## config.mk

```make
export PLATFORM = asap7
export DESIGN_NAME = fp_round_pack_flat
export DESIGN_NICKNAME = d
export VERILOG_FILES = /design/src/rtl/fp_round_pack_if.sv /design/src/rtl/fp_round_pack.sv /design/src/flat_wrapper.sv
export SDC_FILE = /design/constraint.sdc
export NUM_CORES = 1
export LEC_CHECK = 0
export ABC_AREA = 1
export ABC_CLOCK_PERIOD_IN_PS = 255
export BUFFER_PORTS_ARGS = -buffer_cell BUFx2_ASAP7_75t_R
export CAP_MARGIN = 20
export CORE_ASPECT_RATIO = 1.75
export CORE_UTILIZATION = 50
export CORNER = TC
export CTS_BUF_LIST = BUFx16f_ASAP7_75t_R
export CTS_CLUSTER_DIAMETER = 25
export CTS_CLUSTER_SIZE = 12
export DETAILED_ROUTE_END_ITERATION = 16
export PLACE_DENSITY = 0.75
export SYNTH_ARGS = -nofsm -noshare
export SYNTH_HDL_FRONTEND = slang
export SYNTH_SLANG_ARGS = --single-unit
export TNS_END_PERCENT = 10
```

## constraint.sdc

```tcl
# times in ps, capacitances in fF
create_clock -name clk -period 255 [get_ports clk]
set_clock_uncertainty 5 [all_clocks]
set_input_delay 0 -clock clk [delete_from_list [all_inputs] [get_ports clk]]
set_output_delay 0 -clock clk [all_outputs]
set_load 2 [all_outputs]
```

## src/rtl/fp_round_pack_if.sv

```systemverilog
// Handshake and operand/result bundle between the normalize stage, the round/pack block and its consumer.
interface fp_round_pack_if #(
    parameter int EXP_W = 8,
    parameter int MAN_W = 23
);
    logic                   in_valid;
    logic                   in_ready;
    logic                   norm_sign;
    logic [EXP_W-1:0]       norm_exp;
    logic [MAN_W-1:0]       norm_man;
    logic                   guard;
    logic                   round_b;
    logic                   sticky;
    logic                   in_zero;
    logic                   in_inf;
    logic                   in_nan;
    logic                   out_valid;
    logic                   out_ready;
    logic [EXP_W+MAN_W:0]   result;
    logic                   overflow;
    logic                   inexact;

    modport slave (
        input  in_valid, norm_sign, norm_exp, norm_man, guard, round_b, sticky,
               in_zero, in_inf, in_nan, out_ready,
        output in_ready, out_valid, result, overflow, inexact
    );

    modport master (
        output in_valid, norm_sign, norm_exp, norm_man, guard, round_b, sticky,
               in_zero, in_inf, in_nan, out_ready,
        input  in_ready, out_valid, result, overflow, inexact
    );
endinterface

```

## src/rtl/fp_round_pack.sv

```systemverilog
// Round-to-nearest-even and IEEE-754 pack, two-stage valid/ready pipeline.
// Optional FP_ROUND_STATS_EN adds a saturating count of rounded-up finite operands.
module fp_round_pack #(
    parameter int EXP_W = 8,
    parameter int MAN_W = 23
) (
    input  logic                 clk,
    input  logic                 rst_n,
    fp_round_pack_if.slave       bus
`ifdef FP_ROUND_STATS_EN
    ,
    output logic [15:0]          rnd_count
`endif
);
    localparam int FW = EXP_W + MAN_W;

    function automatic logic calc_round_up(input logic g, input logic r,
                                           input logic s, input logic lsb);
        return g & (r | s | lsb);
    endfunction

    // Mantissa carry ripples into the exponent, which also handles denormal -> normal.
    function automatic logic [FW-1:0] round_inc(input logic [FW-1:0] mag, input logic up);
        return mag + {{(FW-1){1'b0}}, up};
    endfunction

    logic             is_nan, is_inf, is_zero;
    logic             round_up;
    logic [FW-1:0]    rounded;
    logic             sign_d, ovf_d, inx_d;
    logic [EXP_W-1:0] exp_d;
    logic [MAN_W-1:0] man_d;

    logic             vld_p1, sign_p1, ovf_p1, inx_p1;
    logic [EXP_W-1:0] exp_p1;
    logic [MAN_W-1:0] man_p1;
    logic             vld_p2, ovf_p2, inx_p2;
    logic [FW:0]      result_p2;

    logic             load_p1, adv_p2;

    assign adv_p2       = vld_p1 & (~vld_p2 | bus.out_ready);
    assign bus.in_ready = ~vld_p1 | adv_p2;
    assign load_p1      = bus.in_valid & bus.in_ready;

    always_comb begin
        is_nan   = bus.in_nan;
        is_inf   = ~is_nan & (bus.in_inf | ((&bus.norm_exp) & ~bus.in_zero));
        is_zero  = ~is_nan & ~is_inf & bus.in_zero;
        round_up = calc_round_up(bus.guard, bus.round_b, bus.sticky, bus.norm_man[0]);
        rounded  = round_inc({bus.norm_exp, bus.norm_man}, round_up);

        sign_d = bus.norm_sign;
        exp_d  = rounded[FW-1:MAN_W];
        man_d  = rounded[MAN_W-1:0];
        ovf_d  = 1'b0;
        inx_d  = bus.guard | bus.round_b | bus.sticky;
        if (is_nan) begin
            sign_d = 1'b0;
            exp_d  = '1;
            man_d  = {1'b1, {(MAN_W-1){1'b0}}};
            inx_d  = 1'b0;
        end else if (is_inf) begin
            exp_d  = '1;
            man_d  = '0;
            inx_d  = 1'b0;
        end else if (is_zero) begin
            exp_d  = '0;
            man_d  = '0;
            inx_d  = 1'b0;
        end else if (&rounded[FW-1:MAN_W]) begin
            man_d  = '0;
            ovf_d  = 1'b1;
            inx_d  = 1'b1;
        end
    end

    // Stage 1: rounded fields
    always_ff @(posedge clk or negedge rst_n) begin
        if (!rst_n) begin
            vld_p1 <= 1'b0;
        end else if (load_p1) begin
            vld_p1 <= 1'b1;
        end else if (adv_p2) begin
            vld_p1 <= 1'b0;
        end
    end

    always_ff @(posedge clk) begin
        if (load_p1) begin
            sign_p1 <= sign_d;
            exp_p1  <= exp_d;
            man_p1  <= man_d;
            ovf_p1  <= ovf_d;
            inx_p1  <= inx_d;
        end
    end

    // Stage 2: packed result, held while the consumer stalls
    always_ff @(posedge clk or negedge rst_n) begin
        if (!rst_n) begin
            vld_p2    <= 1'b0;
            result_p2 <= '0;
            ovf_p2    <= 1'b0;
            inx_p2    <= 1'b0;
        end else begin
            if (adv_p2) begin
                vld_p2    <= 1'b1;
                result_p2 <= {sign_p1, exp_p1, man_p1};
                ovf_p2    <= ovf_p1;
                inx_p2    <= inx_p1;
            end else if (bus.out_ready) begin
                vld_p2    <= 1'b0;
            end
        end
    end

    assign bus.out_valid = vld_p2;
    assign bus.result    = result_p2;
    assign bus.overflow  = ovf_p2;
    assign bus.inexact   = inx_p2;

`ifdef FP_ROUND_STATS_EN
    logic finite;
    assign finite = ~is_nan & ~is_inf & ~is_zero;

    always_ff @(posedge clk or negedge rst_n) begin
        if (!rst_n) begin
            rnd_count <= '0;
        end else if (load_p1 && round_up && finite && rnd_count != 16'hFFFF) begin
            rnd_count <= rnd_count + 16'd1;
        end
    end
`endif
endmodule

```

## src/flat_wrapper.sv

```systemverilog
// flat-port wrapper written by rule: the top's interface ports become plain ports
module fp_round_pack_flat 
#(
    parameter int EXP_W = 8,
    parameter int MAN_W = 23
)
  (clk, rst_n, bus_in_valid, bus_norm_sign, bus_norm_exp, bus_norm_man, bus_guard, bus_round_b, bus_sticky, bus_in_zero, bus_in_inf, bus_in_nan, bus_out_ready, bus_in_ready, bus_out_valid, bus_result, bus_overflow, bus_inexact);
  fp_round_pack_if #(.EXP_W(EXP_W), .MAN_W(MAN_W)) bus_i ();
  input  logic clk;
  input  logic rst_n;
  input wire logic [$bits(bus_i.in_valid)-1:0] bus_in_valid;
  input wire logic [$bits(bus_i.norm_sign)-1:0] bus_norm_sign;
  input wire logic [$bits(bus_i.norm_exp)-1:0] bus_norm_exp;
  input wire logic [$bits(bus_i.norm_man)-1:0] bus_norm_man;
  input wire logic [$bits(bus_i.guard)-1:0] bus_guard;
  input wire logic [$bits(bus_i.round_b)-1:0] bus_round_b;
  input wire logic [$bits(bus_i.sticky)-1:0] bus_sticky;
  input wire logic [$bits(bus_i.in_zero)-1:0] bus_in_zero;
  input wire logic [$bits(bus_i.in_inf)-1:0] bus_in_inf;
  input wire logic [$bits(bus_i.in_nan)-1:0] bus_in_nan;
  input wire logic [$bits(bus_i.out_ready)-1:0] bus_out_ready;
  output wire logic [$bits(bus_i.in_ready)-1:0] bus_in_ready;
  output wire logic [$bits(bus_i.out_valid)-1:0] bus_out_valid;
  output wire logic [$bits(bus_i.result)-1:0] bus_result;
  output wire logic [$bits(bus_i.overflow)-1:0] bus_overflow;
  output wire logic [$bits(bus_i.inexact)-1:0] bus_inexact;
  assign bus_i.in_valid = bus_in_valid;
  assign bus_i.norm_sign = bus_norm_sign;
  assign bus_i.norm_exp = bus_norm_exp;
  assign bus_i.norm_man = bus_norm_man;
  assign bus_i.guard = bus_guard;
  assign bus_i.round_b = bus_round_b;
  assign bus_i.sticky = bus_sticky;
  assign bus_i.in_zero = bus_in_zero;
  assign bus_i.in_inf = bus_in_inf;
  assign bus_i.in_nan = bus_in_nan;
  assign bus_i.out_ready = bus_out_ready;
  assign bus_in_ready = bus_i.in_ready;
  assign bus_out_valid = bus_i.out_valid;
  assign bus_result = bus_i.result;
  assign bus_overflow = bus_i.overflow;
  assign bus_inexact = bus_i.inexact;
  fp_round_pack #(.EXP_W(EXP_W), .MAN_W(MAN_W)) u_core (.clk(clk), .rst_n(rst_n), .bus(bus_i));
endmodule
```

== Yosys cells after proc, flatten, opt, wreduce, memory -nomap -nowiden ==
Cells that the tools add are included.

* Flip-flop bits (word level): 70
* Input port bits: 42
* Output and inout port bits: 36
* Word-level logic and storage cells: 48

* Add/sub/neg operators: 1
* Muxes and demuxes: 10
* Bitwise logic cells: 19
* Reduce and logical (&&, ||, !) cells: 7

{| class="wikitable"
|+ Operators with widths
! cell !! count
|-
| $mux 23 || 3
|-
| $add 31x1->31 || 1
|-
| $reduce_and 8->1 || 2
|-
| $mux 8 || 1
|-
| $and 1x1->1 || 7
|-
| $or 1x1->1 || 7
|-
| $mux 1 || 6
|-
| $not 1->1 || 5
|-
| $reduce_bool 2->1 || 2
|-
| $reduce_or 4->1 || 1
|-
| $reduce_or 3->1 || 1
|-
| $reduce_or 2->1 || 1
|}

== Depth between registers and ports, before layout ==
Gate-level depths: netlist (run 1).

* Depth in word-level cells: 9
* Depth in mapped cells: 12
* Depth with buffers taken out: 11

== Worst setup path before layout (run 1) ==
OpenSTA, ideal clock, no wires.

* Path type: register to register
* From: register u_core.vld_p2, in the netlist u_core.bus.out_valid
* To: register u_core.inx_p1
* Setup time: 6.6 ps
* Arrival time: 245.3 ps
* Data required time: 243.4 ps
* Setup slack: -1.8 ps
* Stages on the path, launching flop included: 8
* Buffers on the path: 0
* Period minus slack after synthesis: 256.8 ps
* Cell sequence: DFFASRHQNx1 > INVx2 > AND3x1 > INVx2 > AND2x2 > INVx2 > NOR2x1 > AO32x1

* Longest elaborated chain between the ends: 5

{| class="wikitable"
|+ RTL lines
! element !! RTL line !! text
|-
| start: declaration || fp_round_pack.sv:37 || <nowiki>logic vld_p2, ovf_p2, inx_p2;</nowiki>
|-
| start signal: assignment || fp_round_pack.sv:102 || <nowiki>vld_p2 <= 1'b0;</nowiki>
|-
| start signal: assignment || fp_round_pack.sv:108 || <nowiki>vld_p2 <= 1'b1;</nowiki>
|-
| start signal: assignment || fp_round_pack.sv:113 || <nowiki>vld_p2 <= 1'b0;</nowiki>
|-
| $not 1->1 || fp_round_pack.sv:42 || <nowiki>assign adv_p2 = vld_p1 & (~vld_p2 | bus.out_ready);</nowiki>
|-
| $or 1x1->1 || fp_round_pack.sv:42 ||
|-
| $and 1x1->1 || fp_round_pack.sv:42 ||
|-
| $or 1x1->1 || fp_round_pack.sv:43 || <nowiki>assign bus.in_ready = ~vld_p1 | adv_p2;</nowiki>
|-
| $and 1x1->1 || fp_round_pack.sv:44 || <nowiki>assign load_p1 = bus.in_valid & bus.in_ready;</nowiki>
|-
| end signal: assignment || fp_round_pack.sv:95 || <nowiki>inx_p1 <= inx_d;</nowiki>
|-
| end: declaration || fp_round_pack.sv:34 || <nowiki>logic vld_p1, sign_p1, ovf_p1, inx_p1;</nowiki>
|}

No other way between the ends.
A chain may end at the register's enable or synchronous reset.

== Worst setup path after layout (run 1) ==
* From: register u_core.vld_p1
* To: register u_core.man_p1[6]

* Longest elaborated chain between the ends: 3
* Elaborated cells between the ends (all ways): 4
* Classes of those cells: 4 x bitwise

{| class="wikitable"
|+ RTL lines
! element !! RTL line !! text
|-
| start: declaration || fp_round_pack.sv:34 ||
|-
| start signal: assignment || fp_round_pack.sv:81 || <nowiki>vld_p1 <= 1'b0;</nowiki>
|-
| start signal: assignment || fp_round_pack.sv:83 || <nowiki>vld_p1 <= 1'b1;</nowiki>
|-
| start signal: assignment || fp_round_pack.sv:85 || <nowiki>vld_p1 <= 1'b0;</nowiki>
|-
| $and 1x1->1 / $not 1->1 (equally long branches) || fp_round_pack.sv:42, fp_round_pack.sv:43 ||
|-
| $or 1x1->1 (*) || fp_round_pack.sv:43 ||
|-
| $and 1x1->1 (*) || fp_round_pack.sv:44 ||
|-
| end signal: assignment || fp_round_pack.sv:93 || <nowiki>man_p1 <= man_d;</nowiki>
|-
| end: declaration || fp_round_pack.sv:36 || <nowiki>logic [MAN_W-1:0] man_p1;</nowiki>
|}

Mark *: on every way between the ends. The rest lies on a longest branch, timed or not.

==> results.md, run 1 <==
| Quantity | This run |
| --- | --- |
| Clock period minus worst slack | 248 ps |
| Share of the synthesized area in compound gates (AO/OA/AOI/OAI) | 19.0% |
| Largest family of logic cells by synthesized area | simple AND/OR/NAND/NOR gates |
| Share of flip-flops with an asynchronous set or reset | 51.4% |
| Worst setup path class | register to register |
| Syn Std Cell Area | 59.5 um2 |
| Number of hold violations in the final report | 0 |
| Worst-path maximum fanout | 20 |
| Max Freq | 4030 MHz |
| Vias per inst | 5.62 |
| Vert. Die Dim | 16.4 um |
| Internal power | 0.691 mW |
| Post-Place Worst Slack | -10.4 ps |
| TritonCTS clock tree | done |
| Reg-to-Reg Start | u_core.vld_p1$_DFFE_PN0P_ |
| Power density over the cells | 12100 nW/um2 |
| Number of global-route vias before repair | 4264 |
| Synth Register Bits | 70 |
| GR Util All Layers | 8.92% |
| Area share of xor/xnor cells in the synthesized design | 5.39% |
| Slew at the pin closest to its max-slew limit | 156 ps |
| Antenna Nets Post-Route | 0 |
| Final Routed Wirelength | 1.14 mm |
| Detailed-route wire length per cell | 1.52 um |
| Flip-flop count of the largest register, all copies and words added | 32 |
| Length of the first detailed-routing pass in iterations | 4 |
| Critical Path AT | 283 ps |
| Switching Share | 27.8% |
| Most numerous cell in the Yosys netlist | NOR2x1_ASAP7_75t_R |
| Horizontal die dimension | 10.2 um |
| Die Footprint | 168 um2 |
| Cells on worst reg2reg path | 9 |
| Pin count of the biggest net entering global routing | 46 |
| Register-to-register setup slack | 7 ps |
| Count of inserted antenna diode cells | 0 |
| R2R Path End | u_core.man_p1[6]$_SDFFCE_PP0P_ |
| Summed negative setup slack over all endpoints | 0 ps |
| Number of distinct library cells after synthesis | 34 |
| Status | complete, no violations |
| Fraction of power consumed by the clock network | 42.6% |
| Part of the total power dissipated in combinational logic | 21.8% |
| Starting DRC count in detailed routing | 58 |
| IO Port Bufs | 77 |
| Skew-Pair Late Insertion Delay | 47 ps |
| Minimum setup slack in the final design | 6.77 ps |
| Sequential share of power | 35.6% |
| Total half-perimeter wirelength after legalization and detailed placement | 989 um |
| Unrepaired setup endpoints after global routing | false |
| Part of the cycle the worst path needs | 97.3% |
| Required time of the critical path | 290 ps |
| CP Capture Point | u_core.man_p1[6]$_SDFFCE_PP0P_ |
| Starting density of the core | 50.7% |
| Count of mapped cells out of synthesis | 452 |
| Number of buffers inserted during clock tree synthesis | 9 |
| Clock-pin transition on the worst setup and hold timing paths | 11 ps |
| Number of buffers between clock root and the deepest sink | 2 |
| Hold WC Path Type | primary input to register |
| Cell row count | 53 |
| Top cells by instance count after synthesis | NOR2x1_ASAP7_75t_R, AO21x1_ASAP7_75t_R, NAND2x1_ASAP7_75t_R |
| Yosys warnings | 1 |
| CTS HTree Levels | 3 |
| Relative max-transition margin | 51.2% |
| Vias | 4217 |
| Leakage | 64.2 nW |
| Top FF cell, synth | DFFASRHQNx1_ASAP7_75t_R |
| Post-synthesis share of cell area spent on full adders, half adders and majority gates | 0% |
| Total global routing overflow | 0 |
| Count of max-cap constraint violations | 0 |
| Library cell used as clock root buffer | BUFx16f_ASAP7_75t_R |
| Core Region | 117 um2 |
| Share of synthesized area occupied by flip-flops and latches | 39.6% |
| Final-report max-slew violation count | 0 |
| Wire length of the first global-routing pass | 1.89 mm |
| Layout Area Growth over Synthesis | 32.8% |
| Layout cell share with drive strength beyond 1 | 35.5% |
| Maximum ir drop on the vdd rail | 3.89 mV |
| Last weighted congestion value of the routability-driven placer | 0.546 |
| Largest cells by area after synthesis | DFFASRHQNx1_ASAP7_75t_R, DFFHQNx1_ASAP7_75t_R, NOR2x1_ASAP7_75t_R, AO21x1_ASAP7_75t_R, NAND2x1_ASAP7_75t_R |
| Total clock sinks | 70 |
| Net switching power | 0.266 mW |
| Syn Area/Cell | 0.132 um2 |
| Endpoints failing setup | 0 |
| Top-level port count | 78 |
| Capturing element type of the critical path | register |
| Area fraction of the dominant cell type after synthesis | 22.9% |
| Startpoint type of the worst setup path | register |
| Detailed-route DRC error count | 0 |
| Post-synth top area cell | DFFASRHQNx1_ASAP7_75t_R |
| Share of synthesized cell area in and, or, nand and nor gates | 29.3% |
| Critical path startpoint | u_core.vld_p1$_DFFE_PN0P_ |
| Total number of nets in the final design | 682 |
==> power groups by stage <==
stage | registers (mW) | clock network [mW] | logic, mW
6_report | 0.341 | 0.408 | 0.208
5_1_grt | 0.342 | 0.421 | 0.219
4_1_cts | 0.341 | 0.410 | 0.208
3_5_place_dp | 0.347 | 0 | 0.203
3_3_place_gp | 0.346 | 0 | 0.200
2_1_floorplan | 0.344 | 0 | 0.132
==> critical path, stage by stage, from the launching register on <==
cell and delay [ps]:
DFFASRHQNx1_ASAP7_75t_R 59, INVx1_ASAP7_75t_R 17, AND3x1_ASAP7_75t_R 29, INVx2_ASAP7_75t_R 10, AND2x2_ASAP7_75t_R 23, INVx4_ASAP7_75t_R 14, NOR3x2_ASAP7_75t_R 19, OAI21x1_ASAP7_75t_R 12
BUFx10_ASAP7_75t_R 29, OAI21x1_ASAP7_75t_R 14
==> placed cells by master, fill, tap and decap left out <==
cell type | netlist | final
XNOR2x2_ASAP7_75t_R | 6 | 6
OA21x2_ASAP7_75t_R | 1 | 1
INVx4_ASAP7_75t_R | 0 | 1
OR3x1_ASAP7_75t_R | 6 | 6
AND3x2_ASAP7_75t_R | 1 | 1
OAI21x1_ASAP7_75t_R | 31 | 31
AO221x1_ASAP7_75t_R | 1 | 1
BUFx16f_ASAP7_75t_R | 0 | 10
NOR3x1_ASAP7_75t_R | 2 | 2
DFFHQNx1_ASAP7_75t_R | 34 | 34
AOI22x1_ASAP7_75t_R | 9 | 9
AO32x1_ASAP7_75t_R | 1 | 1
DFFASRHQNx1_ASAP7_75t_R | 36 | 36
NOR2x2_ASAP7_75t_R | 5 | 5
AO22x1_ASAP7_75t_R | 1 | 1
INVx2_ASAP7_75t_R | 5 | 8
AND5x1_ASAP7_75t_R | 1 | 1
AO21x2_ASAP7_75t_R | 0 | 1
AND4x1_ASAP7_75t_R | 1 | 1
XOR2x2_ASAP7_75t_R | 14 | 14
AND2x2_ASAP7_75t_R | 8 | 8
BUFx6f_ASAP7_75t_R | 3 | 1
NAND3x1_ASAP7_75t_R | 6 | 6
NOR3x2_ASAP7_75t_R | 2 | 2
BUFx3_ASAP7_75t_R | 1 | 61
INVx1_ASAP7_75t_R | 53 | 55
AOI21x1_ASAP7_75t_R | 3 | 3
NOR2x1_ASAP7_75t_R | 74 | 74
OR2x4_ASAP7_75t_R | 1 | 1
AND2x6_ASAP7_75t_R | 1 | 1
AO21x1_ASAP7_75t_R | 63 | 62
NAND2x2_ASAP7_75t_R | 8 | 8
AND3x1_ASAP7_75t_R | 3 | 3
TIEHIx1_ASAP7_75t_R | 1 | 36
OR2x2_ASAP7_75t_R | 4 | 4
BUFx2_ASAP7_75t_R | 12 | 94
BUFx10_ASAP7_75t_R | 0 | 2
NAND2x1_ASAP7_75t_R | 54 | 54
==> what timing repair did <==
| item | in CTS | in global routing |
|---|---|---|
| setup buffers | 0 | 2 |
| gates resized for setup | 1 | 2 |
| pin swaps | 0 | 0 |
| hold buffers | 17 | 0 |
| endpoints found under the setup margin | 16 | 20 |
| hold endpoints to repair | 49 | 0 |
==> cell families (layout without fill, tap and decap cells) <==
logic type / count (synthesis) / count (layout)
and+or+nand+nor: 177 / 177
DFF: 70 / 70
buffers and inverters: 74 / 232
other: 1 / 36
AOI/OAI and AO/OA: 110 / 110
xor gates and xnor gates: 20 / 20
==> layer usage <==
layer | wire, um | share of wire [%] | global-route usage (%) | up-vias
M7 | 0 | 0 | 0 | -
M5 | 51 | 4.5 | 3.34 | 0
M6 | 0 | 0 | 0 | 0
M4 | 69 | 6.0 | 1.93 | 51
M2 | 357 | 31 | 16.3 | 2217
M3 | 666 | 58 | 21.1 | 178
M1 | - | - | - | 1771
==> worst min-delay path by stage <==
stage,from,to,cells after the start
3_3_place_gp,bus_norm_sign,u_core.sign_p1$_SDFFCE_PP0P_,2
6_report,bus_norm_man[10],u_core.man_p1[10]$_SDFFCE_PP0P_,4
3_5_place_dp,bus_norm_sign,u_core.sign_p1$_SDFFCE_PP0P_,2
2_1_floorplan,rst_n,u_core.bus.inexact$_DFFE_PN0P_,0
5_1_grt,bus_norm_man[7],u_core.man_p1[7]$_SDFFCE_PP0P_,4
4_1_cts,bus_norm_man[10],u_core.man_p1[10]$_SDFFCE_PP0P_,4
==> cell type report <==
class                      instances  area (um2)
clock buffer                      10        3.21
tap                              106        3.09
tie                               36        1.57
multi-input combinational        307        31.9
timing repair buffer             158        12.7
sequential                        70        23.6
fill                             674        38.4
inverter                          58        2.64
clock inverter                     6       0.321
==> per-stage QoR <==
stage	hold WS [ps]	utilization, %	cells	cell area (um2)	total power [mW]
2_1_floorplan	-26.2	-	487	61.0	0.476
3_3_place_gp	18.7	63.0	716	74.0	0.546
3_5_place_dp	19.7	63.0	716	74.0	0.550
4_1_cts	0.279	67.1	749	78.8	0.960
5_1_grt	0.837	67.3	751	79.1	0.982
6_report	0.114	67.3	751	79.1	0.957
Power figures use the tool's default switching activity.
==> run 2, diff against run 1 <==
PLACE_DENSITY = 0.81   (was 0.75)
==> run 2 against run 1 <==
Die area unchanged; global-route usage increased by 0.095 points; sequential share of layout area decreased by 0.21 points; clock-buffer cell count unchanged; routed wire length increased by 2.2%; critical path depth unchanged; sequential cell count unchanged; setup slack improved by 0.94 ps; highest routed layer unchanged; non-clock buffer count increased by 7; largest cell class unchanged; hold slack improved by 1.4 ps; cell count increased by 0.93%; clock power increased by 2%; largest power group unchanged.
==> results.md, run 2 (synthesis gave the netlist of run 1 again) <==
| Quantity | This run |
| --- | --- |
| Status | complete, no violations |
| Worst-path maximum fanout | 10 |
| Non-filler instance count after layout | 758 |
| Cell row count | 53 |
| Count of placed standard cells including taps | 717 |
| Critical Path AT | 273 ps |
| Count of max-cap constraint violations | 0 |
| Maximum ir drop on the vdd rail | 4.00 mV |
| TritonCTS clock tree | done |
| Number of global-route vias before repair | 4311 |
| CTS HTree Levels | 3 |
| Count of inserted antenna diode cells | 0 |
| Required time of the critical path | 281 ps |
| Reg-to-Reg Start | u_core.vld_p1$_DFFE_PN0P_ |
| Cells on worst reg2reg path | 9 |
| Last weighted congestion value of the routability-driven placer | 0.543 |
| Total of fill cells in the finished design | 618 |
| Skew-Pair Late Insertion Delay | 47 ps |
| Number of buffers inserted during clock tree synthesis | 9 |
| GR Util All Layers | 9.02% |
| Total clock sinks | 70 |
| Starting density of the core | 50.7% |
| Stage delay of the slowest cell on the critical path | 59 ps |
| Relative max-transition margin | 49.4% |
| Total global routing overflow | 0 |
| DR WL M4 | 70 um |
| Flip-flop count of the largest register, all copies and words added | 32 |
| Total half-perimeter wirelength after legalization and detailed placement | 974 um |
| Commonest non-fill, non-tap cell in the layout | BUFx2_ASAP7_75t_R |
| Antenna Nets Post-Route | 0 |
| Core Region | 117 um2 |
| Commonest non-fill, non-tap cells in the layout | BUFx2_ASAP7_75t_R, NOR2x1_ASAP7_75t_R, AO21x1_ASAP7_75t_R, BUFx3_ASAP7_75t_R, NAND2x1_ASAP7_75t_R |
| Register-to-register setup slack | 8 ps |
| Slew at the pin closest to its max-slew limit | 162 ps |
| Cell chain of the critical path | INVx1 > AND3x1 > INVx2 > AND2x2 > INVx4 > NOR3x2 > OAI21x1 > BUFx6f > OAI21x1 |
| Top-level port count | 78 |
| Vias per inst | 5.64 |
| Clock-pin transition on the worst setup and hold timing paths | 11 ps |
| Clock period minus worst slack | 247 ps |
| Max Freq | 4040 MHz |
| Endpoints failing setup | 0 |
| Library cell appearing most often on the critical path | OAI21x1_ASAP7_75t_R |
| Worst setup path class | register to register |
| CP max stage cell | DFFASRHQNx1_ASAP7_75t_R |
| Hold slack final | 1.52 ps |
| Horizontal die dimension | 10.2 um |
| Pin count of the biggest net entering global routing | 41 |
| Vert. Die Dim | 16.4 um |
| WL M2 | 356 um |
| Layout cell share with drive strength beyond 1 | 36.5% |
| Power density over the cells | 12200 nW/um2 |
| Leakage | 65.2 nW |
| Length of the first detailed-routing pass in iterations | 3 |
| Part of the cycle the worst path needs | 97.0% |
| Capturing element type of the critical path | register |
| R2R Path End | u_core.man_p1[21]$_SDFFCE_PP0P_ |
| IO Port Bufs | 77 |
| Detailed-route wire length per cell | 1.54 um |
| Die Footprint | 168 um2 |
| Number of buffers between clock root and the deepest sink | 2 |
| Startpoint type of the worst setup path | register |
| Share of the core filled with cells | 67.8% |
| Vias | 4276 |
| Wire length of the first global-routing pass | 1.92 mm |
| Library cell used as clock root buffer | BUFx16f_ASAP7_75t_R |
| Final-report max-slew violation count | 0 |
| Number of hold violations in the final report | 0 |
| Layout Area Growth over Synthesis | 33.8% |
| Unrepaired setup endpoints after global routing | false |
| Hold WC Path Type | primary input to async pin |
| Routed wire length on M3 | 692 um |
| Final Routed Wirelength | 1.17 mm |
| Total number of nets in the final design | 689 |
| Detailed-route DRC error count | 0 |
| Starting DRC count in detailed routing | 54 |
-- run 2: changes by cell type in the layout (fill, tap and decap cells not counted) --
| cell | delta |
|---|---|
| BUFx2_ASAP7_75t_R | +5 |
| INVx3_ASAP7_75t_R | +4 |
| BUFx6f_ASAP7_75t_R | +3 |
| BUFx10_ASAP7_75t_R | -2 |
| INVx1_ASAP7_75t_R | -2 |
| INVx2_ASAP7_75t_R | -2 |
| BUFx3_ASAP7_75t_R | +1 |
-- run 2: area by class of cell --
| type | instances | area, um2 | area share [%] |
|---|---|---|---|
| clock buffer | 10 | 3.21 | 4.03 |
| clock inverter | 6 | 0.408 | 0.513 |
| inverter | 58 | 2.64 | 3.31 |
| multi-input combinational | 307 | 31.9 | 40.1 |
| sequential | 70 | 23.6 | 29.6 |
| tap | 106 | 3.09 | 3.88 |
| tie | 36 | 1.57 | 1.98 |
| timing repair buffer | 165 | 13.2 | 16.6 |
-- run 2: worst max-delay path: cells and delay by family, from the launching register on --
family          cells  cell delay [ps]
buf+inv             4               66
simple gates        3               61
flops               1               59
compound gates      2               37
-- run 2: report_power, final --
| group | internal, mW | leakage (nW) | switching [mW] |
|---|---|---|---|
| Combinational | 0.0920 | 46.4 | 0.117 |
| Sequential | 0.325 | 13.2 | 0.0155 |
| Clock | 0.276 | 5.53 | 0.143 |
| Total | 0.693 | 65.2 | 0.275 |
-- run 2: worst max path at each step --
stage,from,to,slack [ps]
finish,u_core.vld_p1$_DFFE_PN0P_,u_core.man_p1[21]$_SDFFCE_PP0P_,8
global route,u_core.vld_p1$_DFFE_PN0P_,u_core.man_p1[14]$_SDFFCE_PP0P_,0.6
CTS,u_core.vld_p1$_DFFE_PN0P_,u_core.man_p1[4]$_SDFFCE_PP0P_,0.4
detailed placement,bus_norm_man[2],u_core.man_p1[0]$_SDFFCE_PP0P_,-8
global placement,bus_guard,u_core.man_p1[0]$_SDFFCE_PP0P_,-4
floorplan,u_core.bus.out_valid$_DFFE_PN0P_,u_core.inx_p1$_SDFFCE_PP0P_,-2
-- run 2: stage by stage --
step	instance area, um2	power (mW)	setup slack [ps]	setup TNS [ps]
4_1_cts	79.3	0.970	0.395	0
5_1_grt	79.6	0.992	0.649	0
2_1_floorplan	61.0	0.476	-1.83	-3.54
3_3_place_gp	74.1	0.545	-4.25	-62.7
6_report	79.6	0.968	7.71	0
3_5_place_dp	74.1	0.548	-8.45	-143
-- run 2: per-layer routing --
metal,part of all wire [%],up-vias,global-route usage [%]
M7,0,-,0
M6,0,0,0
M5,4.2,0,3.10
M4,6.0,50,2.00
M3,59,176,21.4
M2,30,2265,16.7
M1,-,1785,-
-- run 2: timing repair --
action                     4_1_cts  5_1_grt
resized for setup                0        6
setup endpoints to repair        0       22
hold buffers                    22        0
hold endpoints to repair        51        0
setup buffers                    0        1
==> run 3, diff against run 2 <==
HOLD_SLACK_MARGIN = 6.0   (was unset)
SLEW_MARGIN = 30   (was unset)
==> run 3 against run 2 <==
Design area is 1.9% higher; setup slack got worse by 0.32 ps; power up 0.52%; largest cell class unchanged.
==> results.md, run 3 (synthesis gave the netlist of run 1 again) <==
| Quantity | This run |
| --- | --- |
| Unrepaired setup endpoints after global routing | false |
| Worst setup path class | register to register |
| TritonCTS clock tree | done |
| Max Freq | 4040 MHz |
| Skew-Pair Late Insertion Delay | 47 ps |
| Library cell appearing most often on the critical path | OAI21x1_ASAP7_75t_R |
| Required time of the critical path | 281 ps |
| Flip-flop count of the largest register, all copies and words added | 32 |
| Top-level port count | 78 |
| Endpoints failing setup | 0 |
| Library cell used as clock root buffer | BUFx16f_ASAP7_75t_R |
| Clock period minus worst slack | 248 ps |
| Stage delay of the slowest cell on the critical path | 59 ps |
| Detailed-route wire length per cell | 1.52 um |
| Die Footprint | 168 um2 |
| CTS HTree Levels | 3 |
| Leakage | 66.6 nW |
| WL M2 | 359 um |
| Horizontal die dimension | 10.2 um |
| Total number of nets in the final design | 710 |
| Length of the first detailed-routing pass in iterations | 3 |
| Total half-perimeter wirelength after legalization and detailed placement | 974 um |
| Placed standard-cell area | 74.1 um2 |
| Layout Area Growth over Synthesis | 36.4% |
| Vias per inst | 5.65 |
| Antenna Nets Post-Route | 0 |
| Detailed-route DRC error count | 0 |
| Power density over the cells | 12000 nW/um2 |
| GR Util All Layers | 9.10% |
| Wire length of the first global-routing pass | 1.94 mm |
| Commonest non-fill, non-tap cells in the layout | BUFx2_ASAP7_75t_R, NOR2x1_ASAP7_75t_R, AO21x1_ASAP7_75t_R, BUFx3_ASAP7_75t_R, NAND2x1_ASAP7_75t_R |
| Count of max-cap constraint violations | 0 |
| Total global routing overflow | 0 |
| Number of hold violations in the final report | 0 |
| Cell row count | 53 |
| Number of global-route vias before repair | 4406 |
| Part of the cycle the worst path needs | 97.1% |
| Worst-path maximum fanout | 10 |
| DR top layer | M5 |
| Routed wire length on M3 | 702 um |
| Number of buffers between clock root and the deepest sink | 2 |
| Slew at the pin closest to its max-slew limit | 162 ps |
| DR WL M4 | 72 um |
| Final cell area excluding filler cells | 81.2 um2 |
| IO Port Bufs | 77 |
| Cell chain of the critical path | INVx1 > AND3x1 > INVx2 > AND2x2 > INVx4 > NOR3x2 > OAI21x1 > BUFx6f > OAI21x1 |
| Pin count of the biggest net entering global routing | 41 |
| CP max stage cell | DFFASRHQNx1_ASAP7_75t_R |
| Final Routed Wirelength | 1.18 mm |
| Layout cell share with drive strength beyond 1 | 38.5% |
| Number of buffers inserted during clock tree synthesis | 9 |
| Core Region | 117 um2 |
| Final-report max-slew violation count | 0 |
| Critical Path AT | 274 ps |
| Total clock sinks | 70 |
| Maximum ir drop on the vdd rail | 3.91 mV |
| Relative max-transition margin | 49.5% |
| Starting DRC count in detailed routing | 71 |
| Share of the core filled with cells | 69.1% |
| Status | complete, no violations |
| Vert. Die Dim | 16.4 um |
| Capturing element type of the critical path | register |
| PnR Total Power | 0.973 mW |
| Summed negative setup slack over all endpoints | 0 ps |
| Startpoint type of the worst setup path | register |
| Commonest non-fill, non-tap cell in the layout | BUFx2_ASAP7_75t_R |
| Starting density of the core | 50.7% |
| Clock-pin transition on the worst setup and hold timing paths | 11 ps |
| Last weighted congestion value of the routability-driven placer | 0.543 |
| Vias | 4401 |
| Register-to-register setup slack | 7 ps |
| Count of inserted antenna diode cells | 0 |
| Hold WC Path Type | primary input to register |
| Hold slack final | 9.30 ps |
==> run 3: changes by cell type in the layout (fill, tap and decap cells not counted), sizes merged <==
cell  change
BUF      +21
==> run 3: metrics by stage <==
stage                     cells  setup slack (ps)
after floorplan             487             -1.83
after global placement      717             -4.25
after detailed placement    717             -8.45
after CTS                   776             0.395
after global routing        779             0.649
final                       779              7.39
==> run 3: final timing paths <==
path	from	end	cells past startpoint
max	u_core.vld_p1$_DFFE_PN0P_	u_core.man_p1[21]$_SDFFCE_PP0P_	9
min	bus_norm_exp[6]	u_core.exp_p1[6]$_SDFFCE_PP1P_	5
max reg2reg	u_core.vld_p1$_DFFE_PN0P_	u_core.man_p1[21]$_SDFFCE_PP0P_	9
min reg2reg	u_core.exp_p1[4]$_SDFFCE_PP1P_	u_core.exp_p1[4]$_SDFFCE_PP1P_	1
max in group asynchronous	rst_n	u_core.bus.result[27]$_DFFE_PN0P_	4
min in group asynchronous	rst_n	u_core.bus.result[0]$_DFFE_PN0P_	4
==> run 3: final cells by class <==
type                            instances  area, um2
Clock inverter                          6      0.408
Sequential cell                        70       23.6
Multi-Input combinational cell        307       31.9
Clock buffer                           10       3.21
Fill cell                             610       36.3
Tie cell                               36       1.57
Inverter                               58       2.64
Tap cell                              106       3.09
Timing Repair Buffer                  186       14.8
==> run 3: where the power goes <==
part           total, mW  leakage, nW  internal (mW)  switching [mW]
clock              0.418         5.53          0.276           0.142
sequential         0.341         13.2          0.325          0.0154
combinational      0.214         47.8         0.0961           0.118
==> run 3: timing repair <==
action                                  4_1_cts  5_1_grt
hold buffers                                 43        0
setup buffers                                 0        1
hold endpoints to repair                     65        0
gates resized for setup                       0        6
endpoints found under the setup margin        0       22
==> run 3: critical path, delay by kind of cell (launching register included) <==
family,cells,cell delay (ps)
AND/OR/NAND/NOR,3,61
flip-flops,1,59
buffers and inverters,4,66
AO/OA/AOI/OAI,2,37
==> run 3: metal layers <==
layer  vias to the layer above  global-route usage (%)
M7                           -                       0
M6                           0                       0
M5                           0                    3.10
M4                          51                    2.13
M3                         179                    21.8
M2                        2344                    16.5
M1                        1827                       -
